<file path="config.mk">
export PLATFORM = ihp-sg13g2
export DESIGN_NAME = led_sw_mode_ctrl_flat
export DESIGN_NICKNAME = d
export VERILOG_FILES = /design/src/rtl/led_sw_mode_ctrl_if.sv /design/src/rtl/led_sw_mode_ctrl.sv /design/src/flat_wrapper.sv
export SDC_FILE = /design/constraint.sdc
export NUM_CORES = 1
export LEC_CHECK = 0
export ABC_AREA = 0
export BUFFER_PORTS_ARGS = -buffer_cell sg13g2_buf_2
export CAP_MARGIN = 25
export CORE_ASPECT_RATIO = 2
export CORE_MARGIN = 30
export CORE_UTILIZATION = 24
export CTS_CLUSTER_SIZE = 7
export DETAILED_ROUTE_END_ITERATION = 12
export PLACE_DENSITY_LB_ADDON = 0.1
export SLEW_MARGIN = 5
export SYNTH_ARGS = -nofsm -noshare
export SYNTH_HDL_FRONTEND = slang
export SYNTH_SLANG_ARGS = --single-unit
</file>
<file path="constraint.sdc">
create_clock -name clk -period 2.9 [get_ports clk]
set_input_delay 0.29 -clock clk [delete_from_list [all_inputs] [get_ports clk]]
set_output_delay 0.29 -clock clk [all_outputs]
set_load 0.02 [all_outputs]
</file>
<file path="src/rtl/led_sw_mode_ctrl_if.sv">
// Pin-side bundle for the LED/switch controller: raw switches and mode in,
// LED drive, debounced switches and timebase tick out.
interface led_sw_mode_ctrl_if #(
  parameter int unsigned LED_NUM = 4,
  parameter int unsigned SW_NUM  = 3
);
  logic [SW_NUM-1:0]  sw;
  logic [1:0]         mode;
  logic [LED_NUM-1:0] led;
  logic [SW_NUM-1:0]  sw_db;
  logic               tick;

  modport master (
    output sw,
    output mode,
    input  led,
    input  sw_db,
    input  tick
  );

  modport slave (
    input  sw,
    input  mode,
    output led,
    output sw_db,
    output tick
  );
endinterface

</file>
<file path="src/rtl/led_sw_mode_ctrl.sv">
// LED/switch controller: synchronised and debounced switches drive the LEDs
// in direct, toggle, blink or chase mode; exports sw_db and the timebase tick.
module led_sw_mode_ctrl #(
  parameter int unsigned LED_NUM         = 4,
  parameter int unsigned SW_NUM          = 3,
  parameter int unsigned DEBOUNCE_CYCLES = 1000000,
  parameter int unsigned BLINK_DIV       = 25000000
) (
  input  logic              clk,
  input  logic              reset,
  led_sw_mode_ctrl_if.slave bus
);

  localparam int unsigned K  = (LED_NUM < SW_NUM) ? LED_NUM : SW_NUM;
  localparam int unsigned CW = $clog2(DEBOUNCE_CYCLES);
  localparam int unsigned TW = $clog2(BLINK_DIV);
  localparam logic [CW-1:0] CNT_LAST  = CW'(DEBOUNCE_CYCLES - 1);
  localparam logic [TW-1:0] TCNT_LAST = TW'(BLINK_DIV - 1);

  typedef enum logic [1:0] {
    MODE_DIRECT = 2'd0,
    MODE_TOGGLE = 2'd1,
    MODE_BLINK  = 2'd2,
    MODE_CHASE  = 2'd3
  } mode_e;

  logic [SW_NUM-1:0]          s1_q, s1_d, s2_q, s2_d;
  logic [1:0]                 m1_q, m1_d, m2_q, m2_d;
  mode_e                      mode_q, mode_d;
  logic [SW_NUM-1:0][CW-1:0]  cnt_q, cnt_d;
  logic [SW_NUM-1:0]          sw_db_q, sw_db_d;
  logic [K-1:0]               db_dly_q, db_dly_d;
  logic [K-1:0]               tgl_q, tgl_d;
  logic [TW-1:0]              tcnt_q, tcnt_d;
  logic                       tick_q, tick_d;
  logic                       phase_q, phase_d;
  logic [LED_NUM-1:0]         pos_q, pos_d;
  logic [LED_NUM-1:0]         led_q, led_d;

  logic                       mode_chg;
  logic                       tick_evt;
  logic [K-1:0]               rise;

  function automatic logic [LED_NUM-1:0] rotl(input logic [LED_NUM-1:0] v);
    return (v << 1) | (v >> (LED_NUM - 1));
  endfunction

  function automatic logic [LED_NUM-1:0] rotr(input logic [LED_NUM-1:0] v);
    return (v >> 1) | (v << (LED_NUM - 1));
  endfunction

  always_comb begin
    s1_d = bus.sw;
    s2_d = s1_q;
    m1_d = bus.mode;
    m2_d = m1_q;
    mode_d = mode_e'(m2_q);
    mode_chg = (m2_q != mode_q);
  end

  // A count only survives while the synchronised input keeps disagreeing.
  always_comb begin
    cnt_d   = '0;
    sw_db_d = sw_db_q;
    for (int unsigned i = 0; i < SW_NUM; i++) begin
      if (s2_q[i] != sw_db_q[i]) begin
        if (cnt_q[i] == CNT_LAST) begin
          sw_db_d[i] = s2_q[i];
        end else begin
          cnt_d[i] = cnt_q[i] + CW'(1);
        end
      end
    end
  end

  // A mode change restarts the timebase and suppresses any coincident tick.
  always_comb begin
    tick_evt = (tcnt_q == TCNT_LAST) && !mode_chg;
    if (mode_chg || (tcnt_q == TCNT_LAST)) begin
      tcnt_d = '0;
    end else begin
      tcnt_d = tcnt_q + TW'(1);
    end
    tick_d  = tick_evt;
    phase_d = mode_chg ? 1'b1 : (phase_q ^ tick_evt);
  end

  always_comb begin
    db_dly_d = sw_db_q[K-1:0];
    rise     = sw_db_q[K-1:0] & ~db_dly_q;
    tgl_d    = tgl_q;
    if (mode_chg) begin
      tgl_d = '0;
    end else if (mode_q == MODE_TOGGLE) begin
      tgl_d = tgl_q ^ rise;
    end
  end

  always_comb begin
    pos_d = pos_q;
    if (mode_chg) begin
      pos_d = LED_NUM'(1);
    end else if (tick_evt && (mode_q == MODE_CHASE) && !sw_db_q[1]) begin
      pos_d = sw_db_q[0] ? rotr(pos_q) : rotl(pos_q);
    end
  end

  always_comb begin
    led_d = '0;
    if (!mode_chg) begin
      case (mode_q)
        MODE_DIRECT: led_d[K-1:0] = sw_db_q[K-1:0];
        MODE_TOGGLE: led_d[K-1:0] = tgl_q;
        MODE_BLINK:  led_d[K-1:0] = sw_db_q[K-1:0] & {K{phase_q}};
        MODE_CHASE:  led_d        = pos_q;
        default:     led_d        = '0;
      endcase
    end
  end

  always_ff @(posedge clk or posedge reset) begin
    if (reset) begin
      s1_q     <= '0;
      s2_q     <= '0;
      m1_q     <= '0;
      m2_q     <= '0;
      mode_q   <= MODE_DIRECT;
      cnt_q    <= '0;
      sw_db_q  <= '0;
      db_dly_q <= '0;
      tgl_q    <= '0;
      tcnt_q   <= '0;
      tick_q   <= 1'b0;
      phase_q  <= 1'b1;
      pos_q    <= LED_NUM'(1);
      led_q    <= '0;
    end else begin
      s1_q     <= s1_d;
      s2_q     <= s2_d;
      m1_q     <= m1_d;
      m2_q     <= m2_d;
      mode_q   <= mode_d;
      cnt_q    <= cnt_d;
      sw_db_q  <= sw_db_d;
      db_dly_q <= db_dly_d;
      tgl_q    <= tgl_d;
      tcnt_q   <= tcnt_d;
      tick_q   <= tick_d;
      phase_q  <= phase_d;
      pos_q    <= pos_d;
      led_q    <= led_d;
    end
  end

  assign bus.led   = led_q;
  assign bus.sw_db = sw_db_q;
  assign bus.tick  = tick_q;

endmodule
</file>
<file path="src/flat_wrapper.sv">
// flat-port wrapper written by rule: the top's interface ports become plain ports
module led_sw_mode_ctrl_flat 
#(
  parameter int unsigned LED_NUM         = 4,
  parameter int unsigned SW_NUM          = 3,
  parameter int unsigned DEBOUNCE_CYCLES = 1000000,
  parameter int unsigned BLINK_DIV       = 25000000
)
  (clk, reset, bus_sw, bus_mode, bus_led, bus_sw_db, bus_tick);
  led_sw_mode_ctrl_if #(.LED_NUM(LED_NUM), .SW_NUM(SW_NUM)) bus_i ();
  input  logic clk;
  input  logic reset;
  input wire logic [$bits(bus_i.sw)-1:0] bus_sw;
  input wire logic [$bits(bus_i.mode)-1:0] bus_mode;
  output wire logic [$bits(bus_i.led)-1:0] bus_led;
  output wire logic [$bits(bus_i.sw_db)-1:0] bus_sw_db;
  output wire logic [$bits(bus_i.tick)-1:0] bus_tick;
  assign bus_i.sw = bus_sw;
  assign bus_i.mode = bus_mode;
  assign bus_led = bus_i.led;
  assign bus_sw_db = bus_i.sw_db;
  assign bus_tick = bus_i.tick;
  led_sw_mode_ctrl #(.LED_NUM(LED_NUM), .SW_NUM(SW_NUM), .DEBOUNCE_CYCLES(DEBOUNCE_CYCLES), .BLINK_DIV(BLINK_DIV)) u_core (.clk(clk), .reset(reset), .bus(bus_i));
endmodule
</file>
## Word level (Yosys, flattened, before mapping)

Index checks and enable logic that the tools add are counted.

- Register bits after elaboration: 116
- Latch bits: 0
- RAM bits: 0
- Memory bits (read-only): 0
- Input bits: 7
- Output and inout port bits: 8
- Word-level logic and storage cells: 68
- Memories kept: 0

- $add $sub $neg: 4
- $mul: 0
- Divide/modulo/power cells: 0
- Order comparisons: 0
- Equal/unequal tests: 11
- Shifts and indexed selects: 0
- Muxes and demuxes: 16
- Bitwise logic cells: 7
- Reduce and logical (&&, ||, !) cells: 12

Operators by type and width:

| operator | number |
|---|---|
| two-way mux 20 bit | 6 |
| adder 20 x 1 -> 20 bit, second input constant | 3 |
| equality test 20 bit, second input constant | 3 |
| adder 25 x 1 -> 25 bit, second input constant | 1 |
| equality test 25 bit, second input constant | 1 |
| two-way mux 25 bit | 1 |
| two-way mux 4 bit | 4 |
| one-hot mux 3 bit (4 select lines) | 1 |
| AND 3 bit | 2 |
| two-way mux 3 bit | 2 |
| AND reduction 2 bit | 3 |
| equality test 2 bit, second input constant | 2 |
| bitwise OR 3 x 4 -> 4 bit | 1 |
| bitwise OR 4 x 1 -> 4 bit | 1 |
| nonzero test 2 bit | 2 |
| logical AND 1 bit | 3 |
| != test 1 bit | 3 |
| inverter 3 bit | 1 |
| XOR 3 bit | 1 |
| equality test 2 x 1 -> 1 bit, second input constant | 1 |
| zero test 1 bit | 2 |
| zero test 2 bit | 1 |
| two-way mux 1 bit | 2 |
| != test 2 bit | 1 |
| other kinds (2) | 2 |

## Logic depth before layout (Yosys ltp)

Gate-level depths: netlist of run 1.

- Word-level depth: 7
- Gate-level depth with buffers: 9
- Gate-level depth less buffers: 5

## Worst setup path after synthesis of run 1

Ideal clock, no wire load.

- Path type: flip-flop to flip-flop
- Start: reg u_core.tcnt_q[0]
- End: reg u_core.pos_q[1]
- Setup time: 0.118 ns
- Data arrival time: 1.185 ns
- Required time: 2.782 ns
- Slack: 1.596 ns
- Cell stages (with the launch flop): 8
- Path buffers: 2
- Clock period less this slack: 1.304 ns
- Cells stage by stage: dfrbpq_1 -> buf_8 -> and4_1 -> buf_8 -> nand4_1 -> nor4_2 -> mux2_1 -> nor2b_2

- Cells in the longest elaborated chain, start to end: 5

RTL lines:

| what | RTL line | text |
|---|---|---|
| start: declaration | led_sw_mode_ctrl.sv:34 | `logic [TW-1:0] tcnt_q, tcnt_d;` |
| start signal: assignment | led_sw_mode_ctrl.sv:147 | `tcnt_q <= tcnt_d;` |
| equality test 25 bit | led_sw_mode_ctrl.sv:78 | `tick_evt = (tcnt_q == TCNT_LAST) && !mode_chg;` |
| logical AND 1 bit | led_sw_mode_ctrl.sv:78 |  |
| logical AND 1 bit (2 in a row) | led_sw_mode_ctrl.sv:103 | `end else if (tick_evt && (mode_q == MODE_CHASE) && !sw_db_q[1]) begin` |
| nonzero test 2 bit (no source line) | n/a |  |
| end signal: assignment | led_sw_mode_ctrl.sv:150 | `pos_q <= pos_d;` |
| end: declaration | led_sw_mode_ctrl.sv:37 | `logic [LED_NUM-1:0] pos_q, pos_d;` |

No other way between the ends.
A chain may end at the register's enable or synchronous reset.

==> results of run 1 <==
## cell type report
cell class	instances	area, um2	share of cell area [%]
clock buffers	49	2220	18.2
clock inverters	12	65.3	0.535
inverters	15	81.6	0.669
multi-input cells	357	3780	31.0
flip-flops and latches	116	5680	46.6
repair buffers	47	370	3.03
## critical path, stage by stage, from the launching register on
cell      delay, ns
dfrbpq_1       0.22
nand4_1        0.30
nor3_1         0.34
buf_1          0.23
nand4_1        0.16
xor2_1         0.12
nor2_1         0.06
## final timing paths
path | to | slack (ns) | start | cells past startpoint
worst max-delay path | u_core.cnt_q[32] | 1.34 | u_core.cnt_q[20] | 6
worst min-delay path | u_core.m1_q[0] | 0.1 | bus_mode[0] | 1
worst min register to register | u_core.s2_q[2] | 0.19 | u_core.s1_q[2] | 0
max in group asynchronous | u_core.cnt_q[22] | 1.77 | reset | 5
min in group asynchronous | u_core.s2_q[2] | 0.38 | reset | 2
worst max register to register | u_core.cnt_q[32] | 1.34 | u_core.cnt_q[20] | 6
## routing by layer
layer | part of all wire [%] | up-vias | GRT usage, % | wire length (um)
Metal1 | - | 1952 | - | -
Metal4 | 0.58 | 0 | 0 | 92
Metal3 | 38 | 28 | 4.54 | 6130
Metal2 | 61 | 1606 | 8.66 | 9750
Metal5 | 0 | - | 0 | 0
## flip-flops by register name, indices dropped and copies added, names as in the netlist
signal / count
u_core.cnt_q: 60
u_core.tcnt_q: 25
u_core.bus.led: 4
u_core.pos_q: 4
u_core.bus.sw_db: 3
u_core.db_dly_q: 3
u_core.s1_q: 3
u_core.s2_q: 3
u_core.tgl_q: 3
u_core.m1_q: 2
u_core.m2_q: 2
u_core.mode_q: 2
u_core.bus.tick: 1
u_core.phase_q: 1
## metrics by stage
stage	total power (W)	setup WS, ns	hold slack (ns)
2_1_floorplan	0.00228	0.413	0.184
5_1_grt	0.00565	1.18	0.0525
3_5_place_dp	0.00229	1.35	0.187
3_3_place_gp	0.00229	1.36	0.187
4_1_cts	0.00555	1.32	0.0587
6_report	0.00550	1.34	0.0956
## layout by cell type, fill, tap and decap left out, drive strengths merged
master  count
a21oi       4
a22oi       3
and2       11
and3        8
and4       12
buf        96
dfrbpq    116
inv        27
mux2        9
nand2      26
nand2b      7
nand3      19
nand3b      5
nand4      26
nor2      105
nor2b       7
nor3       12
nor4       10
o21ai       1
or2         3
xnor2      40
xor2       49
## kinds of logic after synthesis
logic type	share of synthesized area (%)
AOI/OAI and AO/OA	0.788
xor gates and xnor gates	13.1
buffers and inverters	4.28
DFF	57.5
muxes	1.69
and+or+nand+nor	22.7
## power groups by stage
| stage | sequential (W) | combinational (W) | clock (W) |
|---|---|---|---|
| after floorplan | 0.00222 | 0.0000577 | 0 |
| after global placement | 0.00221 | 0.0000720 | 0 |
| after detailed placement | 0.00221 | 0.0000721 | 0 |
| after CTS | 0.00220 | 0.0000723 | 0.00328 |
| after global routing | 0.00220 | 0.0000792 | 0.00337 |
| final | 0.00220 | 0.0000697 | 0.00323 |
==> impl_summary.md, run 1 <==
Setup path
The kind of launch point of the worst setup path is a flip-flop. Along the worst path, the maximum fanout reaches 7. Data on the critical path is required at its endpoint by 3.05 ns. The endpoint kind of the worst setup timing path is a flip-flop. The kind of critical path is flip-flop to flip-flop. Data on the critical path arrives at its endpoint at approximately 1.7 ns.

Clocking
The clock transition at the register clock pins on the worst setup and hold paths after CTS is 0.02 ns. TritonCTS built the clock tree. The post-cts hold buffer count is 0. In this run, post-CTS repair resized a total of 0 instances.

The H-tree level count is 5. The number of sinks handled by clock tree synthesis is between 100 and 150. No sink is reached through more buffers than the 3 on the longest clock path.

For the worst-skew pair, the clock arrives at the later sink with an insertion delay of 0.28 ns. The number of clock buffers inserted by TritonCTS is 49. The cell at the root of the clock tree is buf_16. The setup fix buffers added after clock tree synthesis is 0.

Timing
Setup repair after global routing left no endpoint under its margin. After layout, the minimum clock period comes to 1.56 ns. The number of pins exceeding their max-slew limit in the final report came to 0. The setup TNS after final layout is 0 ns. The worst pin sits at a relative slew slack of around 82%. For the pin with the worst max-slew slack, the measured transition is between 0.4 and 0.5 ns. Between clock sinks in the finished design, the worst skew comes to roughly 0.0045 ns. The max-fanout violation count is 1. The final critical path takes up 53.9% of the cycle.

Timing would allow up to around 0.64 GHz. The number of endpoints with negative hold slack in the final report is 0. Setup violations remaining at the end of the flow were counted as 0.

Pwr
The power share of the sequential group is 40.0%. The power spent charging and discharging nets is between 0.0008 and 0.0009 W. The worst-case IR drop observed on VDD is a little over 5 mV. The relative contribution of combinational cells to total power is ~1.3%. Net switching is between 10% and 20% of the power. The internal portion of the total power is approximately 0.0047 W. Dividing total power by cell area gives a power density of around 450 nW/um2.

The clock power share is a little under 60%. The cell leakage power is 1850 nW.

Place
The detailed placer's ending HPWL is 11300 um. Summing all placed instances gives a cell area of a little under 10000 um2. Port buffering added 14 buffers. Routability-driven placement finished with a final weighted congestion of around 0.47.

In this run, placement finished with an instance count of 535.

Hold path
The path category of the worst min-delay check is input port to flip-flop.

Routing
The initial detailed-routing violation count is 162. The post-detailed-route DRC marker count is 0. Dividing the detail-routed wire length by the instance count gives 26.8 um.

The total vias in the final route is roughly 3.6k. The first TritonRoute pass finished after 4 iterations. The overall routed net length is around 16000 um. Once detail routing completed, the nets flagged for antenna violations numbered 0. The post-detailed-route via-to-cell ratio is 6.02.

Global routing
The remaining global-route overflow is 0. The initial antenna violation count was 0. Entering global routing, the biggest net connects 17 pins. The first global-routing pass estimated 25700 um of wire. The number of global-route vias before repair is slightly below 4k. Global routing used around 3.2% of the available tracks across all layers.

Layout
0 antenna diodes ended up in the layout. The layout cell share with drive strength beyond 1 is between 10% and 20%. For this run, the number of standard cells in the final layout without fillers is about 600. The post-layout net count is 593. The finished cells cover about 12000 um2. From synthesis to final layout, the design area changed by 23.4%. Cells fill 30.1% of the core in the end. The layout filler cell count is 2653.

Yosys
After synthesis the netlist holds a flip-flop and latch count of 116. The part of the Yosys area used for sequential elements is a little under three fifths. The library cell occupying the most area in the post-synthesis netlist is dfrbpq_1. Among all flip-flop cells after synthesis, the most frequent one is dfrbpq_1.

When the netlist entered floorplanning its net count stood at 527. The area of the mapped netlist is between 9000 and 10000 um2. Among all cell types in the netlist, the one instantiated most often is dfrbpq_1. The commonest cells after synthesis are dfrbpq_1 (116), nor2_1 (105), xor2_1 (49), xnor2_1 (40). The synthesized instance count is 520. The number of synthesis warnings is 1. Of the post-synthesis cell area, the dominant cell type holds between 50% and 60%.

The number of unique standard cell types used by synthesis is 30. In the post-synthesis netlist, the biggest area contributors are dfrbpq_1 (58%), nor2_1 (7.7%), xor2_1 (7.2%), xnor2_1 (5.9%), nand4_1 (2.9%). A synthesized cell averages around 19 um2.

Die
In this run the standard cell core region covers between 40000 and 50000 um2. The die is around 200 um wide. The die area is ~70000 um2. The height of the die is ~350 um.

The effective utilization at floorplan is between 20% and 30%. The boundary pin count is 15. The number of placement rows is between 70 and 80. The tapcell count is 0.

Status
The flow ran to the end, but the final reports show violations. The final reports fail on max-fanout violations.

Flow run
Max-cap violations in this run came to 0.
Power figures use the tool's default switching activity.
==> run 2, diff against run 1 <==
clock period = 1.35 ns   (was 2.9 ns; I/O delays follow)
==> run 2 against run 1 <==
The flow still finishes with violations (max-fanout violations). Sequential share of layout area shrank 1.8 points. Routed wire length grew 2.8%. Combinational power grew to 2.6 times the previous value. Sequential power increased by 110%. Critical endpoint is now u_core.tcnt_q[18]. Largest power group unchanged.
==> impl_summary.md, run 2 (synthesis gave the netlist of run 1 again) <==
Status
The run finished, with violations left. The final reports fail on max-fanout violations.

Clocking
The H-tree generated during clock tree synthesis spans 5 levels. The clock latency on the worst-skew pair is around 0.28 ns. The number of sinks handled by clock tree synthesis is 116. Clock-pin slew was measured on the worst setup and hold paths at roughly 0.02 ns. TritonCTS built the clock tree. The number of clock buffers inserted by TritonCTS is 49. The cell at the root of the clock tree is buf_16.

The clock passes through at most 3 buffers.

Die
The die area is ~70000 um2. In this run the vertical extent of the chip is ~350 um. For this design the top-level I/O count stands at 15.

The core outline area is between 40000 and 50000 um2. The width of the chip is roughly 200 um. During tapcell insertion the tool placed 0 well taps.

The number of placement rows is 75. The effective utilization at floorplan is between 20% and 30%.

Setup path
The endpoint identified for the worst register-to-register timing path is u_core.tcnt_q[18]. The cell depth of the worst flop-to-flop path is 8. The signal arrival time at the worst endpoint is roughly 1.4 ns. The kind of critical path is flip-flop to flip-flop. The worst endpoint required time is ~1.5 ns. Of all nets on the critical path, the largest fanout is 7. Across all register-to-register paths, the minimum setup slack is 0.07 ns. The start of the worst register-to-register path is u_core.tcnt_q[2].

The endpoint kind of the worst setup timing path is a flip-flop. The kind of launch point of the worst setup path is a flip-flop.

Layout
At the end of the flow, the number of nets in the layout was 640. The multi-input combinational cells in the finished layout cover a total of ~3800 um2. Cells fill between 30% and 40% of the core in the end. The final non-filler cell total is about 640.

The library cells used most frequently in the layout, excluding fill and tap cells, are dfrbpq_1 (116), nor2_1 (105), buf_1 (57). The area growth from synthesis to layout is 28.3%. The layout has ~2.7k filler cells. The register with the most flip-flops in the final layout is u_core.cnt_q.

The register with the most flip-flops in the layout has 60 of them. In the final layout, flip-flops and latches occupy approximately 5700 um2. Leaving out fill and tap cells, the most frequent cell in the layout is dfrbpq_1.

The largest registers in the layout are u_core.cnt_q (60), u_core.tcnt_q (25). In the final layout, the share of cells above drive strength 1 is 14.2%. The antenna cell count is 0.

Routing
In the final routing, the length of wire on Metal2 measures slightly above 10000 um. The post-detailed-route DRC marker count is 0. The number of nets with antenna violations after detailed routing is 0. The post-detailed-route via-to-cell ratio is roughly 5.9. The wire length on Metal4 is around 60 um. The routed length per placed instance is 25.5 um. Across all layers, the routed design uses 3764 vias. The pre-antenna-repair detailed-routing pass consisted of 4 iterations. The overall routed net length is 16400 um. The routed design uses just over 6000 um of Metal3 wire.

For this block, the initial DRC count from the detailed router was 147.

Timing
Setup violations remaining at the end of the flow were counted as 0. In this run the tightest slew margin relative to its limit is ~90%. The slew at the pin closest to its max-slew limit is between 0.2 and 0.25 ns. The number of pins exceeding their max-slew limit in the final report was 0.

The setup TNS after final layout is 0 ns. The number of endpoints with negative hold slack in the final report is 0. The achievable frequency is around 0.78 GHz. Setup repair after global routing could not meet its margin everywhere. Setup slack closes at 0.0667 ns. The max-fanout violation count is 1.

Dividing the final minimum period by the clock period gives approximately 95%. The clock skew after layout is 0.00329 ns. The final critical-path required period is ~1.3 ns.

Place
The global placer's final weighted congestion is 0.469. Detailed placement ended at an HPWL of ~12000 um. At the placement stage, the worst setup path has a slack of between 0.02 and 0.025 ns.

After detailed placement, the design holds a cell count of about 570. Port buffering added 14 buffers.

Pwr
Summed over all cells, the static leakage comes to roughly 1800 nW. The internal power of the cells is approximately 0.010 W. The power spent charging and discharging nets is 0.00181 W. The clock power share is 58.6%.

Combinational cells account for 1.5% of the total power. The switching power as a share of total power is roughly 15%. The power density over the cells is ~930 nW/um2. Per report_power, the sequential group accounts for approximately two fifths of the total.

The worst supply voltage drop on vdd is about 11 mV.

Global routing
The maximum number of pins on one net before global-route repair is 17. The overall global routing resource usage is 3.22%. The global-route wire length before repair is between 20000 and 30000 um. The number of global-route vias before repair was just under 4k. The initial antenna violation count is 0. The total overflow left after global routing is 0.

Hold path
The path category of the worst min-delay check is input port to async pin.

Flow run
Across the run, the number of max-cap violations was 0.
## run 2: cell types whose count changed in the layout (fill, tap and decap cells not counted), moves of 2 or more
cell | before | now
buf_1 | 31 | 57
buf_8 | 0 | 2
dlygate4sd3_1 | 0 | 5
buf_2 | 16 | 27
buf_4 | 0 | 3
## run 2: area by class of cell
cell class	instances	area share, %
Timing Repair Buffer	94	6.55
Sequential cell	116	44.8
Clock buffer	49	17.5
Clock inverter	12	0.515
Multi-Input combinational cell	357	29.9
Inverter	15	0.687
## run 2: metrics by stage
stage	cell area (um2)	total power, W	hold slack (ns)
final	12700	0.0118	0.174
after global routing	12700	0.0121	0.171
after CTS	12500	0.0119	0.161
after detailed placement	10200	0.00492	0.184
after global placement	10200	0.00492	0.191
after floorplan	9890	0.00487	0.167
## run 2: metal layers
layer   part of all wire (%)  GRT usage (%)  vias up
Metal1                     -              -     2049
Metal2                    63           8.93     1699
Metal3                    37           4.42       16
Metal4                  0.37              0        0
Metal5                     0              0        -
## run 2: power by group through the flow
| stage | logic [W] | clock network (W) | registers, W |
|---|---|---|---|
| finish | 0.000178 | 0.00695 | 0.00472 |
| global route | 0.000202 | 0.00720 | 0.00472 |
| CTS | 0.000183 | 0.00703 | 0.00472 |
| detailed placement | 0.000173 | 0 | 0.00475 |
| global placement | 0.000171 | 0 | 0.00475 |
| floorplan | 0.000124 | 0 | 0.00475 |
## run 2: worst max path at each step
stage,start,cells past startpoint,slack (ns),to
after CTS,u_core.tcnt_q[2],7,0.006,u_core.tcnt_q[14]
after global placement,u_core.tcnt_q[1],7,0.005,u_core.tcnt_q[14]
after detailed placement,u_core.tcnt_q[2],7,0.02,u_core.tcnt_q[14]
after floorplan,u_core.tcnt_q[0],7,0.05,u_core.pos_q[1]
after global routing,u_core.tcnt_q[1],8,-0.05,u_core.tcnt_q[18]
final,u_core.tcnt_q[2],8,0.07,u_core.tcnt_q[18]
## run 2: timing repair
item,4_1_cts,5_1_grt
hold buffers,5,0
endpoints found under the hold margin,5,0
setup endpoints to repair,0,25
setup buffers,0,11
resized for setup,0,12
## run 2: worst max-delay path: stages, from the launching register on
cell and delay [ns]:
dfrbpq_1 0.18, buf_1 0.10, nand4_1 0.17, nor3_2 0.22, buf_8 0.14, buf_1 0.07
nand3_1 0.09, xor2_1 0.12, nor2_1 0.06
==> run 3, diff against run 2 <==
GPL_TIMING_DRIVEN = 0   (was unset)
==> run 3 against run 2 <==
The run still ends with max-fanout violations unresolved. Routed wire length up 3.2%. Clock power about the same. Critical path depth unchanged. Sequential power about the same. Global-route usage up 0.19 points. First-iteration DRC count down 22%. Die area unchanged. Critical path type unchanged. Critical endpoint is now u_core.pos_q[3]. Largest power group unchanged.
==> impl_summary.md, run 3 (synthesis gave the netlist of run 1 again) <==
Status
The flow ran to the end, but the final reports show violations. The checks that failed: max-fanout violations.

Routing
The first TritonRoute pass finished after 4 iterations. The post-detailed-route DRC marker count is 0. Dividing the detail-routed via count by the number of cells gives roughly 5.8. Dividing the detail-routed wire length by the instance count gives around 26 um.

Summed over all layers, the routed wires come to ~17000 um. The total vias in the final route is about 3.8k. The first routing iteration left 114 violations. The number of nets with antenna violations after detailed routing is 0.

Pwr
The relative contribution of combinational cells to total power is ~1.8%. Internal power comes to about 0.01 W. The clock power share is 58.5%. In this run the power density over the cells is 922 nW/um2.

For this design the static power due to leakage is roughly 1800 nW. Per report_power, the sequential group accounts for about 40% of the total. The worst supply voltage drop on vdd is 17.4 mV. Overall power consumption after layout is estimated at 0.0119 W. The power spent charging and discharging nets is ~0.0018 W. Net switching is between 10% and 20% of the power.

Die
The die area is ~71000 um2. The width of the chip is between 200 and 250 um. Measured along the y axis, the die boundary spans 347 um. Once the floorplan was initialized, standard cells occupied approximately a quarter of the core. The core outline area is between 40000 and 50000 um2. During I/O placement, the number of pins put on the boundary was 15. The flow inserted 0 tap cells. The floorplan has 75 rows.

Global routing
The number of global-route vias before repair is about 4.2k. Entering global routing, the biggest net connects 17 pins. The remaining global-route overflow is 0. The first global-routing pass estimated between 20000 and 30000 um of wire. The overall global routing resource usage is 3.41%. The initial antenna violation count was 0.

Layout
The flip-flop count of the largest register after layout is 60. The repair_antennas step left the layout with diodes totalling 0. The largest registers in the layout are u_core.cnt_q (60), u_core.tcnt_q (25). Leaving out fill and tap cells, the most frequent cells in the layout are dfrbpq_1 (113), nor2_1 (103), buf_1 (59). After the last flow step, the layout net total stands at 650. The finished layout holds around 650 standard cells, fillers aside. Ranked by flip-flop count, first place goes to u_core.cnt_q. Of the cells placed in the final design, the portion with a size suffix greater than 1 is 17.2%. The area growth from synthesis to layout is 30.7%. The most common cell after layout, fill and taps aside is dfrbpq_1.

Setup path
The kind of launch point of the worst setup path is a flip-flop. Of all nets on the critical path, the largest fanout is 6. The start of the worst register-to-register path is u_core.tcnt_q[0]. The kind of critical path is flip-flop to flip-flop. The signal arrival time at the worst endpoint is 1.44 ns. The worst endpoint required time is between 1.5 and 2 ns. The first element of the critical path is u_core.tcnt_q[0]. The worst setup path is captured at a flip-flop.

Clocking
CTS saw 116 sinks. CTS built an H-tree with a depth of 5. The tree is rooted in a buf_16. After clock tree synthesis, the clock-pin slew on the worst setup and hold paths is ~0.02 ns. The later pin in the worst-skew pair is clocked with a latency of between 0.2 and 0.3 ns. The number of clock buffers inserted by TritonCTS is 49. The clock tree from TritonCTS is built. The maximum buffer depth of the clock tree is 3.

Timing
The number of pins exceeding their max-slew limit in the final report is 0. The final critical-path required period is 1.28 ns. Setup total negative slack on the finished layout was measured at 0 ns. The clock skew after layout is 0.00959 ns.

The slew at the pin closest to its max-slew limit is ~0.25 ns. The number of endpoints with negative hold slack in the final report is 0. The worst pin sits at a relative slew slack of around nine tenths. The max-fanout violation count came to 1. Setup repair after global routing could not meet its margin everywhere. The achievable frequency is ~0.8 GHz. The final critical path takes up between 90% and 100% of the cycle. The final setup violation count is 0.

Flow run
The number of maximum-capacitance constraint violations is 0.

Hold path
In this run the most critical hold path is launched from u_core.s1_q[1]. The tightest min-delay check is of the flip-flop to flip-flop type.

Place
The global placer's final weighted congestion is 0.472. The count of buffers added on input and output ports is 14. The number of placed cells counting well taps is roughly 570. The detailed placer's ending HPWL is between 10000 and 15000 um.
run 3: timing repair:
| item | CTS | global route |
|---|---|---|
| setup endpoints to repair | 45 | 55 |
| pin swaps | 8 | 11 |
| resized for setup | 16 | 19 |
| setup buffers | 10 | 14 |
| endpoints found under the hold margin | 5 | 0 |
| hold buffers | 5 | 0 |
run 3: power by group through the flow:
| stage | Sequential, W | Clock [W] | Combinational, W |
|---|---|---|---|
| finish | 0.00472 | 0.00696 | 0.000219 |
| global route | 0.00473 | 0.00724 | 0.000247 |
| CTS | 0.00472 | 0.00705 | 0.000217 |
| detailed placement | 0.00475 | 0 | 0.000197 |
| global placement | 0.00475 | 0 | 0.000173 |
| floorplan | 0.00475 | 0 | 0.000124 |
run 3: worst paths after layout:
| path | to | slack, ns | cells after the start |
|---|---|---|---|
| worst max-delay path | u_core.pos_q[3] | 0.07 | 8 |
| worst min-delay path | u_core.s2_q[1] | 0.19 | 0 |
| worst max register to register | u_core.pos_q[3] | 0.07 | 8 |
| worst min register to register | u_core.s2_q[1] | 0.19 | 0 |
| max in group asynchronous | u_core.s1_q[1] | 0.39 | 6 |
| min in group asynchronous | u_core.pos_q[3] | 0.38 | 4 |
run 3: final cells by class:
| class | count | area, um2 |
|---|---|---|
| clock inverter | 12 | 65.3 |
| inverter | 15 | 87.1 |
| buffer | 27 | 299 |
| multi-input combinational | 357 | 3850 |
| fill | 2628 | 27600 |
| clock buffer | 49 | 2220 |
| sequential | 116 | 5690 |
| timing repair buffer | 77 | 704 |
run 3: critical path: stages, from the launching register on:
cell and delay (ns):
dfrbpq_1 0.18, buf_8 0.08, and4_2 0.18, nand4_1 0.15, buf_1 0.11, nor4_2 0.16, buf_2 0.15, nand2b_1 0.09
a21oi_2 0.06
run 3: stage by stage:
| step | hold WS (ns) | worst slack (ns) | util, % | instance area [um2] |
|---|---|---|---|---|
| final | 0.189 | 0.0709 | 31.8 | 12900 |
| after global routing | 0.187 | -0.0524 | 31.8 | 12900 |
| after CTS | 0.187 | 0.000522 | 31.5 | 12800 |
| after detailed placement | 0.184 | -0.393 | 25.3 | 10300 |
| after global placement | 0.184 | -0.136 | 24.7 | 10000 |
| after floorplan | 0.167 | 0.0465 | - | 9890 |
run 3: metal layers:
layer	wire [um]	global-route usage, %	vias to the layer above	share of wire, %
Metal4	65	0	0	0.38
Metal1	-	-	2075	-
Metal2	10400	9.40	1697	62
Metal5	0	0	-	0
Metal3	6440	4.75	12	38
